[config.mk]
export PLATFORM = asap7
export DESIGN_NAME = pipelined_control
export DESIGN_NICKNAME = d
export VERILOG_FILES = /design/src/rtl/pipe_ctrl_pkg.sv /design/src/rtl/control_decode.sv /design/src/rtl/pipelined_control.sv
export SDC_FILE = /design/constraint.sdc
export NUM_CORES = 1
export LEC_CHECK = 0
export BUFFER_PORTS_ARGS = -buffer_cell BUFx3_ASAP7_75t_R
export CORE_ASPECT_RATIO = 0.75
export CORE_MARGIN = 1
export CORE_UTILIZATION = 55
export CORNER = TC
export DETAILED_ROUTE_END_ITERATION = 7
export GPL_ROUTABILITY_DRIVEN = 0
export PLACE_DENSITY_LB_ADDON = 0.1
export SLEW_MARGIN = 20
export SYNTH_ARGS = -nofsm -noshare
export SYNTH_HDL_FRONTEND = slang
export SYNTH_SLANG_ARGS = --single-unit
[constraint.sdc]
# times in ps, capacitances in fF
create_clock -name clk -period 440 [get_ports clk]
set_input_delay 132 -clock clk [delete_from_list [all_inputs] [get_ports clk]]
set_output_delay 132 -clock clk [all_outputs]
set_load 2 [all_outputs]
[src/rtl/pipe_ctrl_pkg.sv]
// Shared opcode/funct encodings, ALU operations and pipeline control words.
package pipe_ctrl_pkg;

    localparam int unsigned OPCODE_W = 6;
    localparam int unsigned FUNCT_W  = 6;
    localparam int unsigned ALU_OP_W = 3;

    // Opcodes (instr[31:26])
    localparam logic [OPCODE_W-1:0] OP_RTYPE = 6'h00;
    localparam logic [OPCODE_W-1:0] OP_J     = 6'h02;
    localparam logic [OPCODE_W-1:0] OP_BEQ   = 6'h04;
    localparam logic [OPCODE_W-1:0] OP_BNE   = 6'h05;
    localparam logic [OPCODE_W-1:0] OP_ADDI  = 6'h08;
    localparam logic [OPCODE_W-1:0] OP_SLTI  = 6'h0A;
    localparam logic [OPCODE_W-1:0] OP_ANDI  = 6'h0C;
    localparam logic [OPCODE_W-1:0] OP_ORI   = 6'h0D;
    localparam logic [OPCODE_W-1:0] OP_LW    = 6'h23;
    localparam logic [OPCODE_W-1:0] OP_SW    = 6'h2B;

    // R-type function codes (instr[5:0])
    localparam logic [FUNCT_W-1:0] FN_ADD = 6'h20;
    localparam logic [FUNCT_W-1:0] FN_SUB = 6'h22;
    localparam logic [FUNCT_W-1:0] FN_AND = 6'h24;
    localparam logic [FUNCT_W-1:0] FN_OR  = 6'h25;
    localparam logic [FUNCT_W-1:0] FN_SLT = 6'h2A;

    // ALU operation encodings seen by the datapath
    typedef enum logic [ALU_OP_W-1:0] {
        ALU_AND = 3'b000,
        ALU_OR  = 3'b001,
        ALU_ADD = 3'b010,
        ALU_SUB = 3'b110,
        ALU_SLT = 3'b111
    } alu_op_e;

    // Full decoded control word as it enters ID/EX
    typedef struct packed {
        logic    alu_src;
        logic    reg_dst;
        logic    zero_ext;
        logic    beq;
        logic    bne;
        logic    jump;
        alu_op_e alu_op;
        logic    mem_read;
        logic    mem_write;
        logic    mem_to_reg;
        logic    reg_write;
    } ctrl_t;

    // Control carried into EX/MEM
    typedef struct packed {
        logic mem_read;
        logic mem_write;
        logic mem_to_reg;
        logic reg_write;
    } exmem_t;

    // Control carried into MEM/WB
    typedef struct packed {
        logic mem_to_reg;
        logic reg_write;
    } memwb_t;

    localparam ctrl_t CTRL_BUBBLE = '0;

endpackage

[src/rtl/control_decode.sv]
// Combinational opcode/funct decoder producing the control word and an illegal flag.
module control_decode
    import pipe_ctrl_pkg::*;
(
    input  logic [OPCODE_W-1:0] opcode_i,
    input  logic [FUNCT_W-1:0]  funct_i,
    output ctrl_t               ctrl_o,
    output logic                illegal_o
);

    // Full default to a bubble; each legal encoding sets only its own fields
    always_comb begin
        ctrl_o    = CTRL_BUBBLE;
        illegal_o = 1'b0;
        unique case (opcode_i)
            OP_RTYPE: begin
                unique case (funct_i)
                    FN_ADD: ctrl_o.alu_op = ALU_ADD;
                    FN_SUB: ctrl_o.alu_op = ALU_SUB;
                    FN_AND: ctrl_o.alu_op = ALU_AND;
                    FN_OR:  ctrl_o.alu_op = ALU_OR;
                    FN_SLT: ctrl_o.alu_op = ALU_SLT;
                    default: illegal_o = 1'b1;
                endcase
                if (!illegal_o) begin
                    ctrl_o.reg_dst   = 1'b1;
                    ctrl_o.reg_write = 1'b1;
                end
            end
            OP_LW: begin
                ctrl_o.alu_src    = 1'b1;
                ctrl_o.mem_read   = 1'b1;
                ctrl_o.mem_to_reg = 1'b1;
                ctrl_o.reg_write  = 1'b1;
                ctrl_o.alu_op     = ALU_ADD;
            end
            OP_SW: begin
                ctrl_o.alu_src   = 1'b1;
                ctrl_o.mem_write = 1'b1;
                ctrl_o.alu_op    = ALU_ADD;
            end
            OP_BEQ: begin
                ctrl_o.beq    = 1'b1;
                ctrl_o.alu_op = ALU_SUB;
            end
            OP_BNE: begin
                ctrl_o.bne    = 1'b1;
                ctrl_o.alu_op = ALU_SUB;
            end
            OP_J: begin
                ctrl_o.jump = 1'b1;
            end
            OP_ADDI: begin
                ctrl_o.alu_src   = 1'b1;
                ctrl_o.reg_write = 1'b1;
                ctrl_o.alu_op    = ALU_ADD;
            end
            OP_SLTI: begin
                ctrl_o.alu_src   = 1'b1;
                ctrl_o.reg_write = 1'b1;
                ctrl_o.alu_op    = ALU_SLT;
            end
            OP_ANDI: begin
                ctrl_o.alu_src   = 1'b1;
                ctrl_o.zero_ext  = 1'b1;
                ctrl_o.reg_write = 1'b1;
                ctrl_o.alu_op    = ALU_AND;
            end
            OP_ORI: begin
                ctrl_o.alu_src   = 1'b1;
                ctrl_o.zero_ext  = 1'b1;
                ctrl_o.reg_write = 1'b1;
                ctrl_o.alu_op    = ALU_OR;
            end
            default: illegal_o = 1'b1;
        endcase
    end

endmodule

[src/rtl/pipelined_control.sv]
// Pipelined main/ALU control: ID decode, ID/EX, EX/MEM, MEM/WB control registers,
// load-use stall detection and branch/jump flush handling.
module pipelined_control
    import pipe_ctrl_pkg::*;
#(
    parameter int unsigned ALU_CTRL_W = 3,
    parameter int unsigned REG_ADDR_W = 5,
    parameter bit          HAZARD_EN  = 1'b1
) (
    input  logic                  clk,
    input  logic                  rst,
    input  logic                  id_valid,
    input  logic [OPCODE_W-1:0]   opcode,
    input  logic [FUNCT_W-1:0]    funct,
    input  logic [REG_ADDR_W-1:0] id_rs,
    input  logic [REG_ADDR_W-1:0] id_rt,
    input  logic                  flush,
    output logic                  stall_o,
    output logic                  illegal_o,
    output logic                  ex_alu_src,
    output logic                  ex_reg_dst,
    output logic                  ex_zero_ext,
    output logic                  ex_beq,
    output logic                  ex_bne,
    output logic                  ex_jump,
    output logic [ALU_CTRL_W-1:0] ex_alu_ctrl,
    output logic                  mem_read,
    output logic                  mem_write,
    output logic                  wb_mem_to_reg,
    output logic                  wb_reg_write
);

    // ID/EX also keeps rt so a following instruction can be checked for load-use
    typedef struct packed {
        ctrl_t                 ctrl;
        logic [REG_ADDR_W-1:0] rt;
    } idex_t;

    ctrl_t  dec_ctrl;
    logic   dec_illegal;
    logic   hazard_c;
    logic   load_c;

    idex_t  idex_q,    idex_d;
    exmem_t exmem_q,   exmem_d;
    memwb_t memwb_q,   memwb_d;
    logic   illegal_q, illegal_d;

    control_decode u_decode (
        .opcode_i  (opcode),
        .funct_i   (funct),
        .ctrl_o    (dec_ctrl),
        .illegal_o (dec_illegal)
    );

    // Load in EX whose destination feeds the instruction in ID; $0 is not exempted
    assign hazard_c = idex_q.ctrl.mem_read & ((idex_q.rt == id_rs) | (idex_q.rt == id_rt));
    assign stall_o  = HAZARD_EN & id_valid & hazard_c;

    // Next-state for all stage registers; flush/stall/invalid all collapse to a bubble
    always_comb begin
        idex_d    = '0;
        illegal_d = 1'b0;
        exmem_d   = '0;
        memwb_d   = '0;

        load_c = id_valid & ~flush & ~stall_o;
        if (load_c) begin
            idex_d.ctrl = dec_ctrl;
            idex_d.rt   = id_rt;
            illegal_d   = dec_illegal;
        end

        exmem_d.mem_read   = idex_q.ctrl.mem_read;
        exmem_d.mem_write  = idex_q.ctrl.mem_write;
        exmem_d.mem_to_reg = idex_q.ctrl.mem_to_reg;
        exmem_d.reg_write  = idex_q.ctrl.reg_write;

        memwb_d.mem_to_reg = exmem_q.mem_to_reg;
        memwb_d.reg_write  = exmem_q.reg_write;
    end

    // Stage registers; reset drops every in-flight control word at once
    always_ff @(posedge clk or posedge rst) begin
        if (rst) begin
            idex_q    <= '0;
            exmem_q   <= '0;
            memwb_q   <= '0;
            illegal_q <= 1'b0;
        end else begin
            idex_q    <= idex_d;
            exmem_q   <= exmem_d;
            memwb_q   <= memwb_d;
            illegal_q <= illegal_d;
        end
    end

    assign illegal_o     = illegal_q;
    assign ex_alu_src    = idex_q.ctrl.alu_src;
    assign ex_reg_dst    = idex_q.ctrl.reg_dst;
    assign ex_zero_ext   = idex_q.ctrl.zero_ext;
    assign ex_beq        = idex_q.ctrl.beq;
    assign ex_bne        = idex_q.ctrl.bne;
    assign ex_jump       = idex_q.ctrl.jump;
    assign ex_alu_ctrl   = ALU_CTRL_W'(idex_q.ctrl.alu_op);
    assign mem_read      = exmem_q.mem_read;
    assign mem_write     = exmem_q.mem_write;
    assign wb_mem_to_reg = memwb_q.mem_to_reg;
    assign wb_reg_write  = memwb_q.reg_write;

endmodule

# Word level (Yosys, flattened, before mapping)

Index checks and enable logic that the tools add are counted.

Register bits: 25
Output and inout port bits: 15
Word-level logic and storage cells: 67

Equality and inequality tests: 16
Mux-type cells: 17
Bitwise logic cells: 7
Reductions and logical operators: 8

Operator list:

| cell                                                                  | count |
|---|---|
| 6-bit equality test, second input constant                            | 7 |
| 6-bit by 4-bit equality test with 1-bit output, second input constant | 4 |
| 18-bit two-way mux                                                    | 1 |
| 3-bit case mux with 5 select lines                                    | 1 |
| 6-bit by 3-bit equality test with 1-bit output, second input constant | 2 |
| 1-bit two-way mux                                                     | 12 |
| 3-bit case mux with 4 select lines                                    | 1 |
| 5-bit equality test                                                   | 2 |
| 5-bit OR reduction                                                    | 2 |
| 9-bit OR reduction                                                    | 1 |
| 6-bit by 2-bit equality test with 1-bit output, second input constant | 1 |
| 6-bit zero test                                                       | 1 |
| 6-bit OR reduction                                                    | 1 |
| 1-bit bitwise AND                                                     | 4 |
| 1-bit case mux with 2 select lines                                    | 2 |
| 2-bit OR reduction                                                    | 2 |
| 3-bit OR reduction                                                    | 1 |
| 1-bit inverter                                                        | 2 |
| 1-bit OR                                                              | 1 |

# Depth between registers and ports, before layout

Gate-level depths: netlist of run 1.

Word-level depth: 7
Depth in mapped cells: 5

# By module

From an unflattened synthesis of run 1, not the netlist that was laid out.

Cell total of the unflattened synthesis: 198
Area, all modules: 26.069 um^2

By module, submodules not included:

| module            | times used | cells an instance | area an instance (um^2) | sequential area each (um^2) |
|---|---|---|---|---|
| pipelined_control | 1          | 134               | 20.587                  | 9.477 |
| control_decode    | 1          | 64                | 5.482                   | 0.000 |

# Worst setup path after synthesis of run 1

No wires, ideal clock.

Path kind: in2out
From: in id_rs[0]
To: out stall_o
Arrival time: 217.7 ps
Required time: 308.0 ps
Path slack: 90.3 ps
Cell stages on the path: 3
Cells stage by stage: XOR2x2 AND3x1 AO22x1

Cells in the longest elaborated chain, start to end: 4

Ends and longest elaborated chain:

| item                | RTL line                | source |
|---|---|---|
| start: declaration  | pipelined_control.sv:15 | `input logic [REG_ADDR_W-1:0] id_rs,` |
| 5-bit equality test | pipelined_control.sv:57 | `assign hazard_c = idex_q.ctrl.mem_read & ((idex_q.rt == id_rs) \| (idex_q.rt == id_rt));` |
| 1-bit OR            | pipelined_control.sv:57 |  |
| 1-bit bitwise AND   | pipelined_control.sv:57 |  |
| 1-bit bitwise AND   | pipelined_control.sv:58 | `assign stall_o = HAZARD_EN & id_valid & hazard_c;` |
| end: declaration    | pipelined_control.sv:18 | `output logic stall_o,` |

No other way between the ends.

# Worst setup path after layout of run 1

From: in id_rt[2]
To: out stall_o

Cells in the longest elaborated chain, start to end: 4

Ends and longest elaborated chain:

| item                | RTL line                | source |
|---|---|---|
| start: declaration  | pipelined_control.sv:16 | `input logic [REG_ADDR_W-1:0] id_rt,` |
| 5-bit equality test | pipelined_control.sv:57 |  |
| 1-bit OR            | pipelined_control.sv:57 |  |
| 1-bit bitwise AND   | pipelined_control.sv:57 |  |
| 1-bit bitwise AND   | pipelined_control.sv:58 |  |

No other way between the ends.

==> run summary, run 1 <==
synth unique cells: 24
Clock Latency Late Sink: 49 ps
area growth from synthesis to layout: 30.5%
Critical Path Start Type: input pin
Max Buffers Root-to-Sink: 2
Detail Placement HPWL: 257 um
Register Area: 8.72 sq um
Root Driver: BUFx2
vias per cell: 5.57
Crit. End Element: output pin
clock sinks: 23
starting density of the core: 57.1%
mapped cell area: 18.3 sq um
Critical Path AT: 253 ps
postcts setup bufs: 0
leakage power: 17.2 nW
maxcap violations: 0
largest net degree at the start of global routing: 24
Post-DRT Antenna Nets: 0
maximum VDD drop: 0.00130 V
Fin Setup TNS: 0 ps
Largest register FFs: 5
H-tree levels: 1
Tcrit/Tclk final: 87.4%
Slew Viols, Final: 0
Synth area leaders: DFFASRHQNx1 (48%), XOR2x1 (7.7%), AND3x1 (6.7%)
CTS Buf Count: 3
Yosys reg bits: 23
FMAX: 2600 MHz
vias in the first global route: 1255
first-pass GRT wire length: 526 um
final worst slack: 55.4 ps
Die W: 8.65 um
Max FO, Critical Path: 2
GRT Total Usage: 6.67%
gr ovfl total: 0
Mapped Avg Cell Area: 0.143 sq um
Worst Tran Pin Value: 192 ps
share of layout cells above drive strength 1: 36.5%
Filler cells: 174
final WL: 313 um
Top reg by flops: idex_q
Worst EP required: 308 ps
area occupied by multi-input gates: 7.81 sq um
clock skew: 4.50 ps
PwrDens: 3950 mW/mm^2
number of buffers inserted by hold repair at cts: 0
Worst slew margin: 39.9%
clk slew on worst S/H paths: 38 ps
crit path kind: input pin to output pin
drt pass-1 iters: 2
post-CTS sizing: 0
final hold viol count: 0
core area: 32.0 sq um
YS warnings: 1
First DRT Iteration DRCs: 43
top-area cell type share of the netlist area: 47.7%
CTS tree: built
chip height: 6.99 um
pre-CTS setup slack: 57.7 ps
# diodes: 0
drt drc: 0
post-layout minimum cycle time: 385 ps
final setup vio count: 0
register area share after synthesis: 47.7%
area leader, netlist: DFFASRHQNx1
final net count: 216
std cell rows: 18
count of input and output buffers: 40
Worst Hold Class: flip-flop to flip-flop
I/O pins: 41
status: complete, no violations
die footprint: 60.5 sq um
Mapped Cells: 128
via count: 1253
total power: 0.0941 mW
WL/cell: 1.39 um
RSZ-0062 raised after global routing: false
## final timing paths
| path | start | cells past startpoint | end | slack [ps] |
|---|---|---|---|---|
| worst max register to register | idex_q[2]$_DFF_PP0_ | 5 | exmem_d[3]$_DFF_PP0_ | 179 |
| worst min register to register | exmem_q[0]$_DFF_PP0_ | 1 | wb_reg_write$_DFF_PP0_ | 42 |
| worst min-delay path | exmem_q[0]$_DFF_PP0_ | 1 | wb_reg_write$_DFF_PP0_ | 42 |
| worst max-delay path | id_rt[2] | 5 | stall_o | 55 |
| min in group asynchronous | rst | 2 | exmem_q[0]$_DFF_PP0_ | 125 |
| max in group asynchronous | rst | 2 | idex_q[4]$_DFF_PP0_ | 284 |
## cells in the final DEF, fill, tap and decap left out, types with 2 or more instances in the layout
cell type	count
NOR2x1	6
XOR2x2	2
TIEHIx1	23
AND3x1	14
XOR2x1	8
AND2x2	10
AO21x1	3
BUFx2	3
AO32x1	2
OA211x2	4
OA21x2	5
AND4x1	7
INVx1	27
DFFASRHQNx1	23
BUFx3	41
NAND2x1	2
## critical path, cell delays in order
cell and delay (ps):
BUFx3 15, XOR2x1 20, AND4x1 38, AO22x1 28, BUFx3 20
## cell usage after synthesis
cell type	instances
AO22x1	1
OA221x2	1
AO21x1	3
NAND2x1	2
XOR2x1	8
AOI21x1	1
DFFASRHQNx1	23
BUFx3	1
OA31x2	1
AO32x1	2
AND5x1	1
OA211x2	4
AOI221x1	1
AND4x1	7
TIEHIx1	1
AND2x2	10
OA21x2	5
INVx1	27
XOR2x2	2
BUFx2	5
OR3x1	1
INVx2	1
AND3x1	14
NOR2x1	6
## power by group
part           switching, mW  internal [mW]  total (mW)  leakage [nW]
registers           0.000778         0.0359      0.0367          3.30
clock network         0.0187         0.0166      0.0352         0.512
logic                 0.0115         0.0107      0.0222          13.4
## metal layers
metal  wire length, um  part of all wire, %  vias to the layer above  GRT usage [%]
M1                   -                    -                      500              -
M2                 114                   36                      641           13.6
M3                 140                   45                       93           13.1
M4                  39                   12                       19           3.81
M5                  18                  5.8                        0           2.39
M6                   0                    0                        0              0
M7                   0                    0                        -              0
## stage by stage
step	area, sq um	std cells	hold WS (ps)	util (%)
final	23.8	225	42.3	74.5
after global routing	23.8	225	43.6	74.5
after CTS	23.8	225	43.0	74.5
after detailed placement	23.4	221	47.8	73.1
after global placement	23.4	221	46.8	73.1
after floorplan	19.2	150	46.6	-
## final cells by class
class | instances | area share [%]
Sequential cell | 23 | 36.6
Tie cell | 23 | 4.22
Clock buffer | 4 | 1.77
Multi-Input combinational cell | 70 | 32.8
Inverter | 28 | 5.20
Timing Repair Buffer | 41 | 15.0
Tap cell | 36 | 4.40
## cells by family after synthesis
group	synth area share, %
AND/OR/NAND/NOR	20.4
buffers and inverters	9.26
flip-flops	47.7
AO/OA/AOI/OAI	13.0
XOR/XNOR	9.42
other	0.239
Note: power is estimated with default switching activity, not from simulation.
==> inputs of run 2 (changes only) <==
CORE_UTILIZATION = 47   (was 55)
clock period = 309 ps   (was 440 ps; I/O delays follow)
==> run 2 against run 1 <==
The flow now finishes with violations (negative setup slack). Sequential power is 43% higher. Via count is 2.7% higher. Flip-flop and latch count unchanged. Final cell count increased by 2.2%. Routed wire length down 2.2%. Die area up 13%. Register-to-register slack worse by 150 ps. First-iteration DRC count grew 21%. Clock power rose by 41%.
==> run summary, run 2 (same netlist as run 1, synthesis figures left out) <==
placed instance count: 223
GRT Total Usage: 5.93%
area growth from synthesis to layout: 32.6%
Hold Crit Start: exmem_q[0]$_DFF_PP0_
CTS Buf Count: 3
FMAX: 3070 MHz
post-layout minimum cycle time: 325 ps
Clock Latency Late Sink: 48 ps
non-filler cells, final: 230
count of input and output buffers: 40
Critical Path Start: idex_q[2]$_DFF_PP0_
Worst EP required: 216 ps
worst r2r src: idex_q[1]$_DFF_PP0_
Worst Tran Pin Value: 189 ps
total power: 0.134 mW
crit path kind: flip-flop to output pin
Worst slew margin: 40.9%
drt drc: 0
# diodes: 0
gr ovfl total: 0
Fin Setup TNS: -16.3 ps
Top reg by flops: idex_q
I/O pins: 41
first-pass GRT wire length: 514 um
largest net degree at the start of global routing: 24
Max FO, Critical Path: 2
final net count: 219
vias per cell: 5.60
final hold viol count: 0
placed cell areas: 23.5 sq um
Tcrit/Tclk final: 105%
maximum VDD drop: 0.00313 V
clock skew: 4.41 ps
Worst Hold Class: flip-flop to flip-flop
Critical Path Start Type: flip-flop
clk slew on worst S/H paths: 38 ps
starting density of the core: 50.0%
via count: 1287
Post-DRT Antenna Nets: 0
status: complete, but fails checks
PwrDens: 5520 mW/mm^2
core area: 36.6 sq um
chip height: 7.40 um
final setup vio count: 1
Die W: 9.20 um
pre-CTS setup slack: 5.21 ps
commonest non-fill, non-tap cell in the layout: BUFx3
commonest cells after routing, fill and taps aside: BUFx3 (43), INVx1 (27), DFFASRHQNx1 (23), TIEHIx1 (23), AND3x1 (14)
final WL: 306 um
Largest register FFs: 5
Critical Path AT: 233 ps
Root Driver: BUFx2
std cell rows: 19
WL/cell: 1.33 um
vias in the first global route: 1259
First DRT Iteration DRCs: 52
Max Buffers Root-to-Sink: 2
Detail Placement HPWL: 258 um
maxcap violations: 0
number of buffers inserted by hold repair at cts: 0
drt pass-1 iters: 2
CTS tree: built
leakage power: 17.9 nW
final worst slack: -16.3 ps
RSZ-0062 raised after global routing: true
final instance area: 24.2 sq um
share of layout cells above drive strength 1: 37.5%
Crit. End Element: output pin
Slew Viols, Final: 0
H-tree levels: 1
die footprint: 68.1 sq um
failing checks: negative setup slack
clock sinks: 23
[run 2: power by group]
group / switching [mW] / internal, mW
sequential: 0.00112 / 0.0511
combinational: 0.0164 / 0.0156
clock: 0.0259 / 0.0236
[run 2: metrics by stage]
stage               hold WS, ps  utilization (%)
floorplan                  46.6                -
global placement           46.9             64.4
detailed placement         47.7             64.4
CTS                        41.9             66.0
global route               42.4             66.2
finish                     41.7             66.2
[run 2: cell type report]
type                    instances  area (sq um)
clock buffers                   4         0.423
fillers                       197          12.3
inverters                      28          1.24
multi-input cells              70          7.81
flip-flops and latches         23          8.72
well taps                      38          1.11
tie cells                      23          1.01
repair buffers                 44          3.91
[run 2: repair_timing]
action                                  in CTS  in global routing
gates resized for setup                      0                  0
endpoints found under the setup margin       1                  1
setup buffers                                2                  1
pin swaps                                    7                  2
[run 2: path summary, 6_finish.rpt]
check                                    endpoint  slack, ps  depth (start not counted)
setup / recovery                          stall_o        -16                          4
hold / removal             wb_reg_write$_DFF_PP0_         42                          1
setup reg to reg                ex_jump$_DFF_PP0_         25                          7
hold reg to reg            wb_reg_write$_DFF_PP0_         42                          1
max in group asynchronous    exmem_d[3]$_DFF_PP0_        192                          2
min in group asynchronous     idex_q[2]$_DFF_PP0_         85                          2
[run 2: per-layer routing]
metal	GRT usage, %	up-vias	part of all wire, %	wire length, um
M1	-	505	-	-
M6	0	0	0	0
M2	12.9	689	39	118
M3	11.2	73	46	141
M7	0	-	0	0
M4	3.19	20	9.8	30
M5	1.96	0	4.9	15
[run 2: worst max-delay path: stages, from the launching register on]
cell,delay [ps]
DFFASRHQNx1,77
XOR2x1,28
AND4x1,35
AO22x1,25
BUFx3,19
==> inputs of run 3 (changes only) <==
==> constraint.sdc (replaced) <==
# times in ps, capacitances in fF
create_clock -name clk -period 309 [get_ports clk]
set_input_delay 0 -clock clk [delete_from_list [all_inputs] [get_ports clk]]
set_output_delay 0 -clock clk [all_outputs]
set_load 2 [all_outputs]
==> run 3 against run 2 <==
The run now ends clean. Clock power about the same. Register-to-register slack better by 8 ps. Die area is the same. Worst setup slack improved by 49 ps. Flip-flop and latch count is the same. Critical path type is now flip-flop to flip-flop. Largest power group unchanged.
==> run summary, run 3 (same netlist as run 1, synthesis figures left out) <==
share of layout cells above drive strength 1: 45.7%
Tcrit/Tclk final: 89.3%
Worst slew margin: 41.6%
drt drc: 0
clk slew on worst S/H paths: 39 ps
Root Driver: BUFx2
final setup vio count: 0
Detail Placement HPWL: 274 um
I/O pins: 41
pre-CTS setup slack: 57.2 ps
Critical Path AT: 308 ps
PwrDens: 5310 mW/mm^2
Die W: 9.20 um
crit path kind: flip-flop to flip-flop
status: complete, no violations
leakage power: 19.9 nW
CTS tree: built
Worst EP required: 342 ps
H-tree levels: 1
commonest cells after routing, fill and taps aside: BUFx3 (42), BUFx2 (34), INVx1 (27)
drt pass-1 iters: 4
first-pass GRT wire length: 592 um
post-CTS sizing: 0
RSZ-0062 raised after global routing: false
Max Buffers Root-to-Sink: 2
Crit. End Element: flip-flop
final net count: 248
# diodes: 0
largest net degree at the start of global routing: 24
clock skew: 5.07 ps
maxcap violations: 0
area growth from synthesis to layout: 43.7%
Critical Path Start Type: flip-flop
final WL: 347 um
Top reg by flops: idex_q
WL/cell: 1.34 um
Worst Hold Class: input pin to flip-flop
Fin Setup TNS: 0 ps
gr ovfl total: 0
post-layout minimum cycle time: 276 ps
std cell rows: 19
CTS Buf Count: 3
commonest non-fill, non-tap cell in the layout: BUFx3
postcts setup bufs: 0
die footprint: 68.1 sq um
vias in the first global route: 1424
final hold viol count: 0
Post-DRT Antenna Nets: 0
clock sinks: 23
First DRT Iteration DRCs: 36
vias per cell: 5.37
FMAX: 3620 MHz
Worst Tran Pin Value: 187 ps
chip height: 7.40 um
via count: 1392
maximum VDD drop: 0.00300 V
starting density of the core: 50.0%
count of input and output buffers: 40
core area: 36.6 sq um
Max FO, Critical Path: 9
Slew Viols, Final: 0
final worst slack: 33.0 ps
Largest register FFs: 5
Clock Latency Late Sink: 48 ps
GRT Total Usage: 6.83%
[run 3: cell types whose count changed in the layout (fill, tap and decap cells not counted), sizes merged]
cell / before / now
BUF: 48 / 77
[run 3: area by class of cell]
| cell class | instances | area (sq um) |
|---|---|---|
| Clock buffer | 4 | 0.423 |
| Fill cell | 205 | 10.3 |
| Inverter | 28 | 1.24 |
| Multi-Input combinational cell | 70 | 7.81 |
| Sequential cell | 23 | 8.72 |
| Tap cell | 38 | 1.11 |
| Tie cell | 23 | 1.01 |
| Timing Repair Buffer | 73 | 5.93 |
[run 3: worst paths after layout]
kind,slack [ps],start,to,cells past startpoint
worst max-delay path,33,idex_q[4]$_DFF_PP0_,ex_jump$_DFF_PP0_,6
worst min-delay path,4,opcode[3],exmem_d[2]$_DFF_PP0_,4
worst max register to register,33,idex_q[4]$_DFF_PP0_,ex_jump$_DFF_PP0_,6
worst min register to register,42,exmem_d[0]$_DFF_PP0_,exmem_q[0]$_DFF_PP0_,1
max in group asynchronous,268,rst,ex_alu_ctrl[0]$_DFF_PP0_,3
min in group asynchronous,8,rst,wb_mem_to_reg$_DFF_PP0_,3
[run 3: what timing repair did]
action	4_1_cts	5_1_grt
endpoints found under the hold margin	39	0
hold buffers	31	0
setup endpoints to repair	0	0
[run 3: stage by stage]
stage / total power [mW] / instances / util [%] / cell area (sq um) / hold slack, ps
floorplan: 0.0735 / 150 / - / 19.2 / 1.63
global placement: 0.0856 / 224 / 64.4 / 23.6 / 24.0
detailed placement: 0.0860 / 224 / 64.4 / 23.6 / 24.5
CTS: 0.140 / 259 / 71.8 / 26.2 / 0.855
global route: 0.144 / 259 / 71.8 / 26.2 / 2.11
finish: 0.139 / 259 / 71.8 / 26.2 / 4.03
[run 3: critical path, cell delays in order, from the launching register on]
cell	delay (ps)
DFFASRHQNx1	80
XOR2x1	32
AND3x1	23
AOI221x1	37
BUFx3	36
AND4x1	32
BUFx2	18
[run 3: power breakdown]
| part | leakage (nW) | total [mW] | internal (mW) | switching (mW) |
|---|---|---|---|---|
| clock network | 0.512 | 0.0494 | 0.0236 | 0.0258 |
| registers | 3.30 | 0.0522 | 0.0511 | 0.00110 |
| logic | 16.1 | 0.0377 | 0.0196 | 0.0181 |
| total | 19.9 | 0.139 | 0.0943 | 0.0450 |
[run 3: routing by layer]
layer  track usage (%)  wire length (um)
M2                13.6               118
M3                14.8               174
M4                3.48                40
M5                1.56                14
M6                   0                 0
M7                   0                 0
